===== src/rtl/ifq_pkg.sv =====
// Shared types for the instruction line-fetch queue.
// Entry layout, fetch FSM states and word-index helper.
package ifq_pkg;

  localparam int XLEN_DEF = 32;
  localparam int WPL_DEF  = 4;
  localparam int OFF_W    = $clog2(WPL_DEF);
  localparam int LINE_W   = XLEN_DEF * WPL_DEF;

  typedef enum logic [1:0] {
    S_REQ,
    S_WAIT,
    S_FILL
  } ifq_state_t;

  typedef struct packed {
    logic [XLEN_DEF-1:0] pc;
    logic [XLEN_DEF-1:0] inst;
  } ifq_entry_t;

  function automatic logic [OFF_W-1:0] word_idx(
    input logic [XLEN_DEF-1:0] pc
  );
    return pc[OFF_W+1:2];
  endfunction

endpackage


===== src/rtl/ifq_ring_buffer.sv =====
// Registered ring buffer with push/pop/flush and occupancy.
// Caller only asserts push when the entry can be accepted.
module ifq_ring_buffer #(
  parameter int  DEPTH = 16,
  parameter type T     = logic
) (
  input  logic                   clk,
  input  logic                   rst,
  input  logic                   push,
  input  logic                   pop,
  input  logic                   flush,
  input  T                       din,
  output T                       dout,
  output logic [$clog2(DEPTH):0] count,
  output logic                   full,
  output logic                   empty
);

  localparam int AW = $clog2(DEPTH);

  T               r_mem [DEPTH];
  logic [AW-1:0]  r_rp;
  logic [AW-1:0]  r_wp;
  logic [AW:0]    r_cnt;

  always_ff @(posedge clk) begin
    if (rst || flush) begin
      r_rp  <= '0;
      r_wp  <= '0;
      r_cnt <= '0;
    end else begin
      if (push) r_wp <= r_wp + 1'b1;
      if (pop)  r_rp <= r_rp + 1'b1;
      unique case ({push, pop})
        2'b10:   r_cnt <= r_cnt + 1'b1;
        2'b01:   r_cnt <= r_cnt - 1'b1;
        default: r_cnt <= r_cnt;
      endcase
    end
  end

  always_ff @(posedge clk) begin
    if (push && !rst && !flush)
      r_mem[r_wp] <= din;
  end

  assign dout  = r_mem[r_rp];
  assign count = r_cnt;
  assign full  = (r_cnt == (AW+1)'(DEPTH));
  assign empty = (r_cnt == '0);

endmodule


===== src/rtl/ifq_line_fetch_queue.sv =====
// Line-fetch instruction queue between I-cache and dispatch.
// Optional same-cycle dout->inst bypass under `IFQ_BYPASS_EN.
module ifq_line_fetch_queue
  import ifq_pkg::*;
#(
  parameter int              XLEN           = XLEN_DEF,
  parameter int              WORDS_PER_LINE = WPL_DEF,
  parameter int              DEPTH          = 16,
  parameter logic [XLEN-1:0] RESET_PC       = '0
) (
  input  logic                           clk,
  input  logic                           rst,
  output logic [XLEN-1:0]                pc_in,
  output logic                           cache_rd_en,
  output logic                           cache_abort,
  input  logic [XLEN*WORDS_PER_LINE-1:0] dout,
  input  logic                           dout_valid,
  output logic [XLEN-1:0]                pc_out,
  output logic [XLEN-1:0]                inst,
  output logic                           empty,
  input  logic                           inst_rd_en,
  input  logic [XLEN-1:0]                jmp_branch_address,
  input  logic                           jmp_branch_valid,
  output logic [$clog2(DEPTH):0]         count
);

  localparam int              OW    = $clog2(WORDS_PER_LINE);
  localparam logic [XLEN-1:0] LBYTE = XLEN'(WORDS_PER_LINE * 4);
  localparam logic [OW-1:0]   LAST  = OW'(WORDS_PER_LINE - 1);

  ifq_state_t                    r_state;
  logic [XLEN-1:0]               r_fetch_pc;
  logic [OW-1:0]                 r_off;
  logic [XLEN*WORDS_PER_LINE-1:0] r_line;

  logic [XLEN-1:0]               w_base;
  logic [XLEN*WORDS_PER_LINE-1:0] w_src;
  logic [XLEN-1:0]               w_word;
  logic [XLEN-1:0]               w_word_pc;
  logic                          w_redir;
  logic                          w_have;
  logic                          w_byp;
  logic                          w_byp_take;
  logic                          w_pop;
  logic                          w_push;
  logic                          w_adv;
  logic                          w_q_empty;
  logic                          w_q_full;
  ifq_entry_t                    w_din;
  ifq_entry_t                    w_head;

  assign w_base    = {r_fetch_pc[XLEN-1:OW+2], {(OW+2){1'b0}}};
  assign w_src     = (r_state == S_WAIT) ? dout : r_line;
  assign w_word    = w_src[r_off*XLEN +: XLEN];
  assign w_word_pc = w_base | {{(XLEN-OW-2){1'b0}}, r_off, 2'b00};
  assign w_redir   = jmp_branch_valid;

  assign w_have = !w_redir &&
                  (((r_state == S_WAIT) && dout_valid) ||
                   (r_state == S_FILL));

`ifdef IFQ_BYPASS_EN
  assign w_byp = !w_redir && (r_state == S_WAIT) &&
                 dout_valid && w_q_empty;
`else
  assign w_byp = 1'b0;
`endif

  assign w_pop      = inst_rd_en && !w_q_empty && !w_redir;
  assign w_byp_take = w_byp && inst_rd_en;
  assign w_push     = w_have && !w_byp_take && (!w_q_full || w_pop);
  // A consumed bypass word advances the fill exactly like a push.
  assign w_adv      = w_push || w_byp_take;

  assign w_din.pc   = w_word_pc;
  assign w_din.inst = w_word;

  ifq_ring_buffer #(
    .DEPTH (DEPTH),
    .T     (ifq_entry_t)
  ) u_rb (
    .clk   (clk),
    .rst   (rst),
    .push  (w_push),
    .pop   (w_pop),
    .flush (w_redir),
    .din   (w_din),
    .dout  (w_head),
    .count (count),
    .full  (w_q_full),
    .empty (w_q_empty)
  );

  always_ff @(posedge clk) begin
    if (rst) begin
      r_state    <= S_REQ;
      r_fetch_pc <= RESET_PC;
      r_off      <= word_idx(RESET_PC);
    end else if (w_redir) begin
      r_state    <= S_REQ;
      r_fetch_pc <= jmp_branch_address;
      r_off      <= word_idx(jmp_branch_address);
    end else begin
      unique case (r_state)
        S_REQ: r_state <= S_WAIT;
        S_WAIT, S_FILL: begin
          if (w_adv) begin
            if (r_off == LAST) begin
              r_fetch_pc <= w_base + LBYTE;
              r_off      <= '0;
              r_state    <= S_REQ;
            end else begin
              r_off      <= r_off + 1'b1;
              r_state    <= S_FILL;
            end
          end else if (w_have) begin
            r_state <= S_FILL;
          end
        end
        default: r_state <= S_REQ;
      endcase
    end
  end

  always_ff @(posedge clk) begin
    if (!rst && !w_redir && (r_state == S_WAIT) && dout_valid)
      r_line <= dout;
  end

  assign pc_in       = w_base;
  assign cache_rd_en = !rst && !w_redir && (r_state == S_REQ);
  assign cache_abort = !rst && w_redir && (r_state == S_WAIT);

  assign empty  = w_q_empty && !w_byp;
  assign inst   = w_byp     ? w_word    :
                  w_q_empty ? '0        : w_head.inst;
  assign pc_out = w_byp     ? w_word_pc :
                  w_q_empty ? '0        : w_head.pc;

endmodule


===== config.mk =====
export PLATFORM = ihp-sg13g2
export DESIGN_NAME = ifq_line_fetch_queue
export DESIGN_NICKNAME = d
export VERILOG_FILES = /design/src/rtl/ifq_pkg.sv /design/src/rtl/ifq_ring_buffer.sv /design/src/rtl/ifq_line_fetch_queue.sv
export SDC_FILE = /design/constraint.sdc
export NUM_CORES = 1
export LEC_CHECK = 0
export BUFFER_PORTS_ARGS = -buffer_cell sg13g2_buf_2
export CORE_UTILIZATION = 45
export CTS_BUF_LIST = sg13g2_buf_8
export DETAILED_ROUTE_END_ITERATION = 10
export HOLD_SLACK_MARGIN = 0.12
export PLACE_DENSITY = 0.62
export SLEW_MARGIN = 15
export SYNTH_ARGS = -nofsm -noshare
export SYNTH_HDL_FRONTEND = slang
export SYNTH_SLANG_ARGS = --single-unit

===== constraint.sdc =====
create_clock -name clk -period 1.3 [get_ports clk]
set_input_delay 0.13 -clock clk [delete_from_list [all_inputs] [get_ports clk]]
set_output_delay 0.13 -clock clk [all_outputs]
set_load 0.05 [all_outputs]

===== ihp-sg13g2_excerpts/config.mk =====
# From ihp-sg13g2/config.mk (excerpt)
# The design's config.mk overrides what is set with ?=.
export DONT_USE_CELLS += \
sg13g2_lgcp_1 \
sg13g2_sighold \
sg13g2_slgcp_1 \
sg13g2_dfrbp_2
export CORE_MARGIN ?= 17.5
export PLACE_DENSITY ?= 0.65
export MIN_ROUTING_LAYER    ?= Metal2
export MAX_ROUTING_LAYER    ?= Metal5

===== ihp-sg13g2_excerpts/tech.lef =====
# From ihp-sg13g2/lef/sg13g2_tech.lef (excerpt)
LAYER Metal2
  TYPE ROUTING ;
  DIRECTION VERTICAL ;
  PITCH 0.48 ;
  WIDTH 0.20 ;
END Metal2
LAYER Metal3
  TYPE ROUTING ;
  DIRECTION HORIZONTAL ;
  PITCH 0.42 ;
  WIDTH 0.20 ;
END Metal3
LAYER Metal4
  TYPE ROUTING ;
  DIRECTION VERTICAL ;
  PITCH 0.48 ;
  WIDTH 0.20 ;
END Metal4
LAYER Metal5
  TYPE ROUTING ;
  DIRECTION HORIZONTAL ;
  PITCH 0.42 ;
  WIDTH 0.20 ;
END Metal5
# From ihp-sg13g2/lef/sg13g2_stdcell.lef (excerpt)
SITE CoreSite
  CLASS CORE ;
  SIZE 0.48 BY 3.78 ;
END CoreSite

===== ihp-sg13g2_excerpts/setRC.tcl =====
# From ihp-sg13g2/setRC.tcl (excerpt)
# Resistance in kohm and capacitance in pF, per um of wire. Final timing uses extracted values instead.
set_layer_rc -layer Metal2 -resistance 2.53519E-03 -capacitance 1.69121E-04
set_layer_rc -layer Metal3 -resistance 1.54329E-03 -capacitance 1.82832E-04
set_layer_rc -layer Metal4 -resistance 6.31424E-04 -capacitance 1.66454E-04
set_layer_rc -layer Metal5 -resistance 6.84051E-04 -capacitance 8.57431E-05
set_wire_rc -signal -resistance 2.07259E-03 -capacitance 1.73072E-04
set_wire_rc -clock -resistance 2.48603E-03 -capacitance 1.44812E-04

===== ihp-sg13g2_excerpts/cells.lib =====
/* Parts of the Liberty data used for synthesis and timing (excerpt, values as in the source).
   Cells: for some kinds of gate, the type with the most total area after synthesis of the first
   run. Some cells of the worst setup path after synthesis of the first run are included. Delay
   tables are given for some arcs of that path, cut to the rows and columns near its slews and
   loads. Of an arc's conditions, only those that set its delay on the path are kept. Further tables
   are examples, with their first few index points only. Everything else is left out. */
/* ihp-sg13g2/lib/sg13g2_stdcell_typ_1p20V_25C.lib */
library (sg13g2_stdcell_typ_1p20V_25C) {
  delay_model : table_lookup;
  capacitive_load_unit (1,pf);
  leakage_power_unit : "1pW";
  time_unit : "1ns";
  voltage_unit : "1V";
  nom_temperature : 25;
  nom_voltage : 1.2;
  operating_conditions (sg13g2_stdcell_typ_1p20V_25C) {
    process : 1;
    temperature : 25;
    voltage : 1.2;
  }
  lu_table_template (TIMING_DELAY_7x7ds1) {
    variable_1 : input_net_transition;
    variable_2 : total_output_net_capacitance;
  }
  power_lut_template (passive_POWER_7x1ds1) {
    variable_1 : input_transition_time;
  }
  cell (sg13g2_a221oi_1) {
    area : 14.5152;
    pin (Y) {
      direction : "output";
      function : "!((A1*A2)+(B1*B2)+C1)";
      timing () {
        related_pin : "B2";
        timing_sense : negative_unate;
        timing_type : combinational;
        when : "(A1 * !A2 * B1 * !C1)";
        cell_rise (TIMING_DELAY_7x7ds1) {
          index_1 ("0.0186, 0.0966, 0.174");
          index_2 ("0.001, 0.0234");
          values ( \
            "0.107336, 0.3069", \
            "0.136267, 0.33759", \
            "0.157489, 0.364341" \
          );
        }
      }
    }
    pin (A1) {
      direction : "input";
      capacitance : 0.00296655;
    }
    pin (A2) {
      direction : "input";
      capacitance : 0.00300247;
    }
    pin (B1) {
      direction : "input";
      capacitance : 0.00292453;
    }
    pin (B2) {
      direction : "input";
      capacitance : 0.00302059;
    }
    pin (C1) {
      direction : "input";
      capacitance : 0.0028559;
    }
  }
  cell (sg13g2_buf_16) {
    area : 45.36;
    pin (X) {
      direction : "output";
      function : "A";
      timing () {
        related_pin : "A";
        timing_sense : positive_unate;
        timing_type : combinational;
        cell_fall (TIMING_DELAY_7x7ds1) {
          index_1 ("0.0186, 0.0966");
          index_2 ("0.001, 0.3744");
          values ( \
            "0.0631229, 0.12956", \
            "0.100157, 0.167888" \
          );
        }
      }
    }
    pin (A) {
      direction : "input";
      capacitance : 0.0170499;
    }
  }
  cell (sg13g2_dfrbpq_1) {
    area : 48.9888;
    cell_leakage_power : 510.516;
    pin (Q) {
      direction : "output";
      function : "IQ";
      timing () {
        related_pin : "CLK";
        timing_sense : non_unate;
        timing_type : rising_edge;
        cell_rise (TIMING_DELAY_7x7ds1) {
          index_1 ("0.0186, 0.0966, 0.174");
          index_2 ("0.039, 0.0648");
          values ( \
            "0.264872, 0.336742", \
            "0.303134, 0.374646", \
            "0.328671, 0.400172" \
          );
        }
      }
    }
    pin (CLK) {
      direction : "input";
      capacitance : 0.00276968;
      internal_power () {
        rise_power (passive_POWER_7x1ds1) {
          index_1 ("0.0186, 0.0966, 0.174");
          values ( \
            "0.0110468, 0.0106605, 0.0106869" \
          );
        }
      }
    }
    pin (D) {
      direction : "input";
      capacitance : 0.00141962;
    }
    pin (RESET_B) {
      direction : "input";
      capacitance : 0.00508666;
    }
    ff (IQ,IQN) {
      clear : "RESET_B'";
      clocked_on : "CLK";
      next_state : "D";
    }
  }
  cell (sg13g2_mux4_1) {
    area : 38.1024;
    cell_leakage_power : 464.975;
    pin (X) {
      direction : "output";
      function : "(A0*(!S0*!S1))+(A1*(S0*!S1))+(A2*(!S0*S1))+(A3*(S0*S1))";
    }
    pin (A0) {
      direction : "input";
      capacitance : 0.0027824;
    }
    pin (A1) {
      direction : "input";
      capacitance : 0.00275974;
    }
    pin (A2) {
      direction : "input";
      capacitance : 0.00278105;
    }
    pin (A3) {
      direction : "input";
      capacitance : 0.00284281;
    }
    pin (S0) {
      direction : "input";
      capacitance : 0.00824878;
    }
    pin (S1) {
      direction : "input";
      capacitance : 0.00501805;
    }
  }
  cell (sg13g2_nand2_1) {
    area : 7.2576;
    cell_leakage_power : 81.2456;
    pin (Y) {
      direction : "output";
      function : "!(A*B)";
    }
    pin (A) {
      direction : "input";
      capacitance : 0.00288593;
    }
    pin (B) {
      direction : "input";
      capacitance : 0.00297812;
    }
  }
  cell (sg13g2_o21ai_1) {
    area : 9.072;
    cell_leakage_power : 126.64;
    pin (Y) {
      direction : "output";
      function : "!((A1+A2)*B1)";
      timing () {
        related_pin : "A2";
        timing_sense : negative_unate;
        timing_type : combinational;
        cell_rise (TIMING_DELAY_7x7ds1) {
          index_1 ("0.0186, 0.0966");
          index_2 ("0.001, 0.0234");
          values ( \
            "0.0584838, 0.216364", \
            "0.0878974, 0.251992" \
          );
        }
      }
    }
    pin (A1) {
      direction : "input";
      capacitance : 0.00337155;
    }
    pin (A2) {
      direction : "input";
      capacitance : 0.0033406;
    }
    pin (B1) {
      direction : "input";
      capacitance : 0.00320963;
    }
  }
}

### Cells and area after synthesis of the first run, for the excerpt's cell types

Instances and area
* dfrbpq_1: number 1169, total area 57267.9 µm²
* mux4_1: number 342, total area 13031.0 µm²
* o21ai_1: number 585, total area 5307.1 µm²
* nand2_1: number 577, total area 4187.6 µm²
* buf_16: number 38, total area 1723.7 µm²
* a221oi_1: number 40, total area 580.6 µm²
* types not in the excerpt (26): number 1386, total area 20324.9 µm²
* total: number 4137, total area 102422.8 µm²

### Slew, load and delay along the worst setup path after synthesis of the first run

OpenSTA, ideal clock, no wires.

* path type: register to register
* launch clock arrival: 0.0000 ns

Arc by arc
* dfrbpq_1: pins CLK to Q, edges rise to rise, input slew 0.0000 ns, fanout 2, load capacitance 0.0539 pF, arc delay 0.2972 ns
* buf_4: pins A to X, edges rise to rise, input slew 0.2252 ns, fanout 8, load capacitance 0.0283 pF, arc delay 0.1804 ns
* nor4_2: pins A to Y, edges rise to fall, input slew 0.0535 ns, fanout 1, load capacitance 0.0084 pF, arc delay 0.0529 ns
* buf_8: pins A to X, edges fall to fall, input slew 0.0655 ns, fanout 10, load capacitance 0.0288 pF, arc delay 0.0953 ns
* a221oi_1: pins B2 to Y, edges fall to rise, input slew 0.0278 ns, fanout 1, load capacitance 0.0087 pF, arc delay 0.1795 ns
* buf_8: pins A to X, edges rise to rise, input slew 0.1771 ns, fanout 8, load capacitance 0.0392 pF, arc delay 0.1346 ns
* buf_16: pins A to X, edges rise to rise, input slew 0.0397 ns, fanout 10, load capacitance 0.0436 pF, arc delay 0.0746 ns
* nand3_1: pins A to Y, edges rise to fall, input slew 0.0257 ns, fanout 1, load capacitance 0.0084 pF, arc delay 0.0918 ns
* buf_8: pins A to X, edges fall to fall, input slew 0.1119 ns, fanout 7, load capacitance 0.0576 pF, arc delay 0.1255 ns
* buf_16: pins A to X, edges fall to fall, input slew 0.0397 ns, fanout 10, load capacitance 0.0703 pF, arc delay 0.0855 ns
* buf_16: pins A to X, edges fall to fall, input slew 0.0296 ns, fanout 10, load capacitance 0.0315 pF, arc delay 0.0738 ns
* o21ai_1: pins A2 to Y, edges fall to rise, input slew 0.0223 ns, fanout 1, load capacitance 0.0014 pF, arc delay 0.0628 ns

* arrival: 1.4540 ns
* data required time: 1.1717 ns
* slack: -0.2823 ns

==> impl_metrics.py, run 1 <==
metrics = {
    "timing": {
        "drv_fanout": 1,
        "relSlewSlack_pct": 86.1,
        "setup_slack_ns": -0.553,
        "finalCritPeriodShare_pct": 143,
        "fmax_ghz": 0.540,
        "final-max-slew-violation-count": 0,
        "period_needed_ns": 1.85,
        "hold_viol_final": 0,
        "setup_viol": 1149,
        "rsz0062_at_grt": "true",
        "skew_ns": 0.0168,
        "worst_pin_slew_ns": 0.350,
    },
    "worst_hold_path": {
        "holdCritPathClass": "input pin to flip-flop",
    },
    "setup_path": {
        "cp.buffers_inverters": 4,
        "r2r_start": "r_state[1]",
        "max_stage_delay_ns": 0.28,
        "critPathCapture": "pc_out[4]",
        "worst_r2r_endpoint": "u_rb.r_mem[7][19]",
        "r2r_setup_slack_ns": -0.43,
        "worst_setup_path_end_kind": "output port",
        "path_max_fanout": 8,
        "crit_path_start_kind": "flip-flop",
        "critical_path_class": "flip-flop to output port",
        "cpMaxStageDelayCell": "mux4_1",
        "reg2reg_depth": 14,
        "cp_data_arrival_time_ns": 1.72,
        "crit_family": "multiplexers",
        "worstPathCellList": "buf_8 > buf_16 > buf_16 > mux4_1 > mux4_1 > nor2b_2 > buf_8",
        "cp_num_cells": 7,
        "crit_required_ns": 1.17,
    },
    "cts": {
        "clockRootBuffer": "buf_8",
        "cts_tree": "done",
        "htreeDepth": 5,
        "path_clk_slew_ns": 0.03,
        "clock_path_buffers": 4,
        "cts_sinks": 1169,
        "cts_inserted_buffers": 196,
        "clk_latency_ns": 0.48,
    },
    "synth": {
        "yosys-top-cells-area": "dfrbpq_1, mux4_1, mux2_1, o21ai_1, nand2_1",
        "ys_types": 32,
        "syn_area_per_cell_um2": 24.8,
        "ys_ff_latch": 1169,
        "yosysWarnings": 1,
        "yosysTopAreaCellShare_pct": 55.9,
        "seq_area_frac_synth_pct": 55.9,
        "synth_cells": 4137,
        "synth_area_leader_cell": "dfrbpq_1",
        "syn-cell-area_mm2": 0.102,
    },
    "floorplan": {
        "tap_cells": 0,
        "die_w_um": 512,
        "fp.dieArea_mm2": 0.262,
        "fp-row-count": 125,
        "initial_core_util_pct": 45.5,
        "pin_count": 269,
        "die_y_um": 512,
        "core_mm2": 0.225,
    },
    "cells_and_area": {
        "multi_input_area_mm2": 0.0377,
        "filler_cell_count": 10466,
        "diodes": 0,
        "regArea_mm2": 0.0573,
        "area_growth_pct": 32.3,
        "fin_nets": 6646,
        "finish.utilization_pct": 60.1,
        "layout-drive-gt1-share_pct": 19.5,
    },
    "routing": {
        "num_vias": 36815,
        "antenna_left": 0,
        "drc": 0,
        "first_pass_iters": 5,
        "vias_per_cell": 5.67,
        "routed_wl_um": 200000,
        "wl_metal3_um": 94700,
        "dr.max_layer_used": "Metal5",
        "metal4_length_um": 1790,
        "drtIter0Drc": 1345,
        "wl_metal2_um": 104000,
        "drt-wirelength-per-cell_um": 30.8,
    },
    "power": {
        "seq_power_share_pct": 63.2,
        "powerDensity_mw_per_mm2": 598,
        "ir_worst_vdd_mv": 16.4,
        "power.leakage_nw": 6830,
        "clkPwrFrac_pct": 26.2,
        "p_sw_share_pct": 16.4,
        "comb_power_share_pct": 10.6,
        "power.internal_mw": 67.8,
        "power.total_mw": 81.1,
        "switchingPower_mw": 13.3,
    },
    "placement": {
        "port_buffers": 260,
        "finalWeightedCongestion": 0.522,
        "dpl.hpwl_um": 148000,
    },
    "global_routing": {
        "grt_pass1_wl_um": 295000,
        "grt-ovfl-total": 0,
        "grt_usage_pct": 9.47,
        "antenna_found_initial": 1,
        "grt_max_degree": 17,
        "grt_pass1_vias": 39780,
    },
    "run_status": {
        "violations": "fanout limit, setup timing",
        "status": "complete, but fails checks",
    },
    "job": {
        "cap_viol_max_count": 0,
    },
}
-- worst min-delay path, delay by kind of cell --
family / cells / cell delay (ns)
AND/OR/NAND/NOR: 3 / 0.16
buffers and inverters: 2 / 0.19
AO/OA/AOI/OAI: 1 / 0.09
XOR/XNOR: 1 / 0.07
-- logic make-up (layout without fill, tap and decap cells) --
logic type / Yosys count / count (layout) / synth area share, %
mux: 968 / 968 / 23.8
xor+xnor: 37 / 37 / 0.524
flops: 1169 / 1169 / 55.9
compound gates: 663 / 663 / 6.09
buf+inv: 509 / 1695 / 7.60
simple gates: 789 / 789 / 6.04
other cells: 2 / 1175 / 0.0142
-- registers in the layout, summed over array words and instances, names as in the netlist, named ones only --
name / flops
r_state: 2
r_off: 2
u_rb.count: 5
r_fetch_pc: 28
u_rb.r_mem: 992
u_rb.r_rp: 4
u_rb.r_wp: 4
r_line: 128
-- cell usage in the layout, fill, tap and decap left out, types with 10 or more instances in the layout --
master	Yosys	layout
mux4_1	342	342
nand2_2	0	18
xor2_1	30	30
dfrbpq_1	1169	1160
buf_4	100	129
nor3_1	11	10
buf_2	90	304
nor2b_1	99	27
o21ai_1	585	585
tiehi	1	1169
mux2_1	626	626
nand3_1	29	29
inv_1	12	14
a21oi_1	35	35
nor2_1	19	19
nor2b_2	0	72
nand4_1	27	27
buf_16	38	202
a221oi_1	40	40
dlygate4sd3_1	0	205
buf_1	160	311
buf_8	109	529
nand2_1	577	559
-- timing repair --
| action | CTS | global route |
|---|---|---|
| hold buffers | 183 | 22 |
| pin swaps | 299 | 206 |
| setup buffers | 38 | 91 |
| resized for setup | 273 | 324 |
| hold endpoints to repair | 198 | 23 |
| endpoints found under the setup margin | 1092 | 1229 |
-- worst min path at each step --
stage,slack [ns],to,from,depth (start not counted)
floorplan,0.24,r_fetch_pc[4],jmp_branch_address[4],2
global placement,0.27,u_rb.r_mem[11][11],u_rb.r_mem[11][11],2
detailed placement,0.28,u_rb.r_mem[0][19],u_rb.r_mem[0][19],2
CTS,0.08,u_rb.r_wp[3],dout_valid,7
global route,0.11,r_line[7],dout[7],3
finish,0.19,u_rb.r_wp[3],dout_valid,7
-- power by group through the flow --
stage | Combinational [mW] | Clock, mW | Sequential [mW]
after CTS | 8.14 | 21.5 | 51.2
after global routing | 9.23 | 22.7 | 51.3
final | 8.59 | 21.2 | 51.3
after detailed placement | 7.01 | 0 | 51.7
after global placement | 6.97 | 0 | 51.7
after floorplan | 4.76 | 0 | 51.5
-- Yosys cell counts --
library cell  number
or4_1              1
nor4_1             1
nor2_1            19
a22oi_1            1
a221oi_1          40
nand2_1          577
xor2_1            30
nand3b_1           2
nand4_1           27
nor3_1            11
nor2b_1           99
buf_1            160
inv_1             12
nand2b_1           4
buf_16            38
tielo              1
buf_8            109
a21o_1             2
and4_1             1
mux4_1           342
buf_2             90
and2_1            10
dfrbpq_1        1169
a21oi_1           35
mux2_1           626
xnor2_1            7
o21ai_1          585
tiehi              1
nor4_2             1
nand3_1           29
buf_4            100
and3_1             7
-- cell type report --
| type | count | area share (%) |
|---|---|---|
| flip-flops and latches | 1169 | 42.3 |
| inverters | 12 | 0.0482 |
| repair buffers | 1470 | 19.9 |
| clock inverters | 3 | 0.0134 |
| clock buffers | 210 | 3.66 |
| multi-input cells | 2457 | 27.8 |
| tie cells | 1175 | 6.30 |
-- layer usage --
metal	up-vias	GRT usage, %
Metal5	-	0
Metal4	2	0.0393
Metal3	303	16.8
Metal2	16805	21.4
Metal1	19705	-
-- stage by stage --
step                      setup slack [ns]  cell area, um2  std cells  hold slack, ns  TNS (ns)
after CTS                           -0.653          131000       6393          0.0800   -410.85
after detailed placement            -0.547          120000       5959           0.275   -282.94
after global routing                -0.720          135000       6496           0.107   -514.59
after floorplan                     -0.134          112000       5310           0.236   -101.10
final                               -0.553          135000       6496           0.190   -374.85
after global placement              -0.575          120000       5959           0.271   -258.68
(Power assumes the default switching activity.)
==> inputs of run 2 (changes only) <==
--- a/config.mk
+++ b/config.mk
@@ -5,8 +5,8 @@
 export SDC_FILE = /design/constraint.sdc
 export NUM_CORES = 1
 export LEC_CHECK = 0
-export BUFFER_PORTS_ARGS = -buffer_cell sg13g2_buf_2
-export CORE_UTILIZATION = 45
+export BUFFER_PORTS_ARGS = -buffer_cell sg13g2_buf_1
+export CORE_UTILIZATION = 47
 export CTS_BUF_LIST = sg13g2_buf_8
 export DETAILED_ROUTE_END_ITERATION = 10
 export HOLD_SLACK_MARGIN = 0.12
==> constraint.sdc (replaced) <==
create_clock -name clk -period 2.1 [get_ports clk]
set_input_delay 0.21 -clock clk [delete_from_list [all_inputs] [get_ports clk]]
set_output_delay 0.21 -clock clk [all_outputs]
set_load 0.05 [all_outputs]
==> impl_metrics.py, run 2 (same netlist as run 1, synthesis figures left out) <==
metrics = {
    "setup_path": {
        "worst_setup_path_end_kind": "output port",
        "r2r_setup_slack_ns": 0.16,
        "cpMaxStageDelayCell": "mux4_1",
        "worstPathCellList": "buf_8 > buf_8 > buf_8 > mux4_1 > mux4_1 > nor2b_2 > buf_4 > buf_8",
        "cp_data_arrival_time_ns": 1.75,
        "path_max_fanout": 8,
        "crit_top_cell": "buf_8",
        "max_stage_delay_ns": 0.25,
        "crit_path_start_kind": "flip-flop",
        "r2r_start": "r_state[1]",
        "critical_path_class": "flip-flop to output port",
        "crit_required_ns": 1.89,
    },
    "floorplan": {
        "initial_core_util_pct": 47.2,
        "die_w_um": 502,
        "pin_count": 269,
        "core_mm2": 0.217,
        "fp.dieArea_mm2": 0.252,
        "tap_cells": 0,
        "die_y_um": 502,
        "fp-row-count": 123,
    },
    "job": {
        "cap_viol_max_count": 0,
    },
    "cells_and_area": {
        "top_regs": "u_rb.r_mem (992), r_line (128), r_fetch_pc (28)",
        "instances_no_fill": 6182,
        "diodes": 0,
        "fin_nets": 6333,
        "final_cell_mix": "tiehi, dfrbpq_1, buf_1",
        "filler_cell_count": 11006,
        "finish.utilization_pct": 55.9,
        "layout-drive-gt1-share_pct": 9.16,
        "largest_reg_flops": 992,
        "area_growth_pct": 18.4,
        "final_common_cell": "tiehi",
        "top_register": "u_rb.r_mem",
    },
    "run_status": {
        "status": "complete, but fails checks",
        "violations": "fanout limit",
    },
    "cts": {
        "clockRootBuffer": "buf_8",
        "cts_tree": "done",
        "cts_sinks": 1169,
        "htreeDepth": 5,
        "path_clk_slew_ns": 0.03,
        "clock_path_buffers": 4,
        "clk_latency_ns": 0.46,
        "cts_inserted_buffers": 196,
    },
    "power": {
        "ir_worst_vdd_mv": 11.5,
        "powerDensity_mw_per_mm2": 401,
        "power.leakage_nw": 6780,
    },
    "placement": {
        "finalWeightedCongestion": 0.511,
        "dpl.hpwl_um": 143000,
        "dp_slack_ns": 0.0444,
        "dp.cells": 5790,
        "port_buffers": 260,
    },
    "timing": {
        "finalSetupTns_ns": 0,
        "finalCritPeriodShare_pct": 93.5,
        "hold_viol_final": 0,
        "rsz0062_at_grt": "true",
        "skew_ns": 0.00913,
        "drv_fanout": 1,
        "final-max-slew-violation-count": 0,
        "fmax_ghz": 0.509,
        "relSlewSlack_pct": 84.5,
        "setup_slack_ns": 0.137,
        "setup_viol": 0,
        "worst_pin_slew_ns": 0.389,
        "period_needed_ns": 1.96,
    },
    "worst_hold_path": {
        "holdCritPathClass": "input pin to flip-flop",
        "worstHoldStart": "rst",
    },
    "global_routing": {
        "grt_usage_pct": 9.49,
        "antenna_found_initial": 0,
        "grt_pass1_wl_um": 283000,
        "grt_pass1_vias": 38367,
        "grt-ovfl-total": 0,
        "grt_max_degree": 17,
    },
    "routing": {
        "routed_wl_um": 188000,
        "drt-wirelength-per-cell_um": 30.4,
        "drc": 0,
        "drtIter0Drc": 1426,
        "antenna_left": 0,
        "num_vias": 35575,
        "first_pass_iters": 4,
        "vias_per_cell": 5.75,
    },
}
==> run 2: changes by cell type in the layout (fill, tap and decap cells not counted), sizes merged <==
cell	change
dlygate4sd3	-38
buf	-276
==> run 2: cell type report <==
type                       count  area, um2  area share (%)
inverter                      12       65.3          0.0539
clock buffer                 209       4930            4.07
clock inverter                 3       23.6          0.0195
sequential                  1169      57300            47.2
multi-input combinational   2457      37500            30.9
tie                         1175       8530            7.03
timing repair buffer        1157      13000            10.7
==> run 2: path summary, 6_finish.rpt <==
kind / end / cells past startpoint
setup / recovery: inst[2] / 8
hold / removal: r_fetch_pc[4] / 3
setup reg to reg: r_fetch_pc[19] / 8
hold reg to reg: u_rb.r_mem[1][17] / 2
==> run 2: metrics by stage <==
step	instance area, um2	power (mW)	hold WS (ns)
final	121000	48.6	0.220
after global routing	121000	50.1	0.154
after CTS	121000	48.8	0.130
after detailed placement	112000	35.6	0.275
after global placement	112000	35.6	0.270
after floorplan	111000	34.8	0.262
==> run 2: where the power goes <==
group / internal [mW] / switching, mW
sequential: 31.4 / 0.357
clock: 7.34 / 5.73
combinational: 1.97 / 1.84
==> run 2: what timing repair did <==
item,in CTS,in global routing
setup buffers,1,13
endpoints found under the hold margin,163,0
hold buffers,167,0
setup endpoints to repair,61,163
pin swaps,0,2
cloned,0,0
resized for setup,129,60
==> run 2: worst max-delay path, delay by kind of cell (launching register included) <==
family	cells	cell delay (ns)
flops	1	0.22
buf+inv	5	0.52
simple gates	1	0.10
mux	2	0.46
==> run 2: metal layers <==
metal	wire length, um	vias to the layer above	track usage (%)
Metal5	0	-	0
Metal1	-	19045	-
Metal2	95000	16230	21.2
Metal4	2210	0	0.132
Metal3	90900	300	16.9
==> inputs of run 3 (changes only) <==
--- a/config.mk
+++ b/config.mk
@@ -9,6 +9,7 @@
 export CORE_UTILIZATION = 47
 export CTS_BUF_LIST = sg13g2_buf_8
 export DETAILED_ROUTE_END_ITERATION = 10
+export GPL_TIMING_DRIVEN = 0
 export HOLD_SLACK_MARGIN = 0.12
 export PLACE_DENSITY = 0.62
 export SLEW_MARGIN = 15
==> impl_metrics.py, run 3 (same netlist as run 1, synthesis figures left out) <==
metrics = {
    "routing": {
        "drtIter0Drc": 2280,
        "wl_metal2_um": 128000,
        "first_pass_iters": 5,
        "num_vias": 38600,
        "metal4_length_um": 5420,
        "drc": 0,
        "antenna_left": 0,
        "wl_metal3_um": 108000,
        "routed_wl_um": 241000,
        "vias_per_cell": 6.04,
        "drt-wirelength-per-cell_um": 37.8,
    },
    "job": {
        "cap_viol_max_count": 0,
    },
    "global_routing": {
        "grt-ovfl-total": 0,
        "grt_pass1_vias": 40814,
        "antenna_found_initial": 0,
        "grt_max_degree": 17,
        "grt_usage_pct": 12.1,
        "grt_pass1_wl_um": 343000,
    },
    "cells_and_area": {
        "layout-drive-gt1-share_pct": 13.9,
        "top_register": "u_rb.r_mem",
        "diodes": 0,
        "filler_cell_count": 10516,
        "final_cell_mix": "tiehi, dfrbpq_1, mux2_1",
        "largest_reg_flops": 992,
        "postLayoutCellArea_mm2": 0.128,
        "area_growth_pct": 25.4,
        "fin_nets": 6541,
        "top_regs": "u_rb.r_mem (992), r_line (128), r_fetch_pc (28)",
        "final_common_cell": "tiehi",
        "instances_no_fill": 6390,
    },
    "setup_path": {
        "worst_r2r_endpoint": "u_rb.r_mem[8][26]",
        "cp_data_arrival_time_ns": 1.83,
        "worst_setup_path_end_kind": "output port",
        "crit_family": "buffers and inverters",
        "crit_top_cell": "buf_8",
        "r2r_start": "r_state[0]",
        "crit_path_start_kind": "flip-flop",
        "max_stage_delay_ns": 0.23,
        "r2r_setup_slack_ns": 0.10,
        "worstPathCellList": "buf_8 > buf_8 > buf_16 > buf_8 > buf_16 > buf_1 > mux4_1 > mux4_1 > nor2b_2 > buf_8",
        "cp.buffers_inverters": 7,
        "cpMaxStageDelayCell": "mux4_1",
        "reg2reg_depth": 12,
        "critical_path_class": "flip-flop to output port",
        "path_max_fanout": 8,
        "crit_required_ns": 1.89,
    },
    "worst_hold_path": {
        "holdCritPathClass": "input pin to flip-flop",
        "worstHoldStart": "rst",
        "worstHoldEndpoint": "r_fetch_pc[22]",
        "holdPathStages": 5,
    },
    "placement": {
        "dp.cells": 5945,
        "dpl.hpwl_um": 189000,
        "port_buffers": 258,
        "finalWeightedCongestion": 0.508,
        "dpl_cell_area_mm2": 0.116,
        "dp_slack_ns": -1.13,
    },
    "cts": {
        "path_clk_slew_ns": 0.03,
        "cts_tree": "done",
        "clock_path_buffers": 4,
        "cts_sinks": 1169,
        "clk_latency_ns": 0.48,
        "clockRootBuffer": "buf_8",
        "htreeDepth": 5,
        "cts_inserted_buffers": 196,
    },
    "timing": {
        "fmax_ghz": 0.490,
        "finalCritPeriodShare_pct": 97.2,
        "final-max-slew-violation-count": 0,
        "hold_viol_final": 0,
        "rsz0062_at_grt": "true",
        "period_needed_ns": 2.04,
        "worst_pin_slew_ns": 0.454,
        "drv_fanout": 1,
        "relSlewSlack_pct": 81.9,
        "setup_slack_ns": 0.0596,
        "setup_viol": 0,
        "skew_ns": 0.0185,
    },
    "power": {
        "power.leakage_nw": 6530,
        "powerDensity_mw_per_mm2": 387,
        "ir_worst_vdd_mv": 14.3,
        "power.total_mw": 49.6,
    },
    "floorplan": {
        "initial_core_util_pct": 47.2,
        "pin_count": 269,
        "die_y_um": 502,
        "core_mm2": 0.217,
        "fp.dieArea_mm2": 0.252,
        "fp-row-count": 123,
        "tap_cells": 0,
        "die_w_um": 502,
    },
    "run_status": {
        "violations": "fanout limit",
        "status": "complete, but fails checks",
    },
}
[run 3: changes by cell type in the layout (fill, tap and decap cells not counted), sizes merged]
cell         change
buf            +212
dlygate4sd3      -2
inv              -2
[run 3: stage by stage]
| step | hold slack [ns] | utilization, % | TNS [ns] |
|---|---|---|---|
| final | 0.218 | 59.2 | 0 |
| after global routing | 0.143 | 59.2 | -1.77 |
| after CTS | 0.126 | 58.4 | -0.134 |
| after detailed placement | 0.276 | 53.3 | -266.56 |
| after global placement | 0.271 | 52.0 | -7.22 |
| after floorplan | 0.262 | - | 0 |
[run 3: layout make-up]
class	instances	area, um2	share of cell area, %
Tie cell	1175	8530	6.64
Clock buffer	211	4980	3.88
Timing Repair Buffer	875	11100	8.68
Clock inverter	1	5.44	0.00424
Sequential cell	1169	57300	44.6
Inverter	12	65.3	0.0509
Multi-Input combinational cell	2457	37600	29.2
Buffer	490	8840	6.88
[run 3: report_power, final]
group / total (mW) / switching, mW / internal (mW)
Clock: 13.4 / 5.95 / 7.41
Sequential: 31.7 / 0.322 / 31.4
Combinational: 4.56 / 2.13 / 2.43
[run 3: metal layers]
metal / global-route usage (%) / vias up / part of all wire, %
Metal5: 0 / - / 0.029
Metal4: 0.188 / 13 / 2.2
Metal3: 19.9 / 683 / 45
Metal2: 29.3 / 18401 / 53
Metal1: - / 19503 / -
[run 3: what timing repair did]
item | 4_1_cts | 5_1_grt
pin swaps | 14 | 6
hold buffers | 165 | 0
cloned | 0 | 0
setup buffers | 34 | 41
endpoints found under the hold margin | 167 | 0
resized for setup | 584 | 163
setup endpoints to repair | 712 | 456
[run 3: worst register-to-register path: stages, from the launching register on]
cell      delay, ns
dfrbpq_1       0.22
nand3b_1       0.10
buf_1          0.10
a221oi_1       0.22
buf_8          0.15
buf_16         0.07
buf_4          0.12
nand3_1        0.12
buf_8          0.16
buf_16         0.11
buf_16         0.08
buf_1          0.24
o21ai_1        0.17
[run 3: how the worst max path moves through the flow]
| stage | slack (ns) | startpoint | end | cells after the start |
|---|---|---|---|---|
| floorplan | 0.44 | u_rb.count[0] | pc_out[22] | 7 |
| global placement | -0.25 | flip-flop | inst[31] | 7 |
| detailed placement | -1.13 | r_off[0] | u_rb.r_mem[2][30] | 11 |
| CTS | -0.02 | flip-flop | pc_out[26] | 9 |
| global route | -0.08 | flip-flop | pc_out[26] | 9 |
| finish | 0.06 | flip-flop | pc_out[20] | 10 |
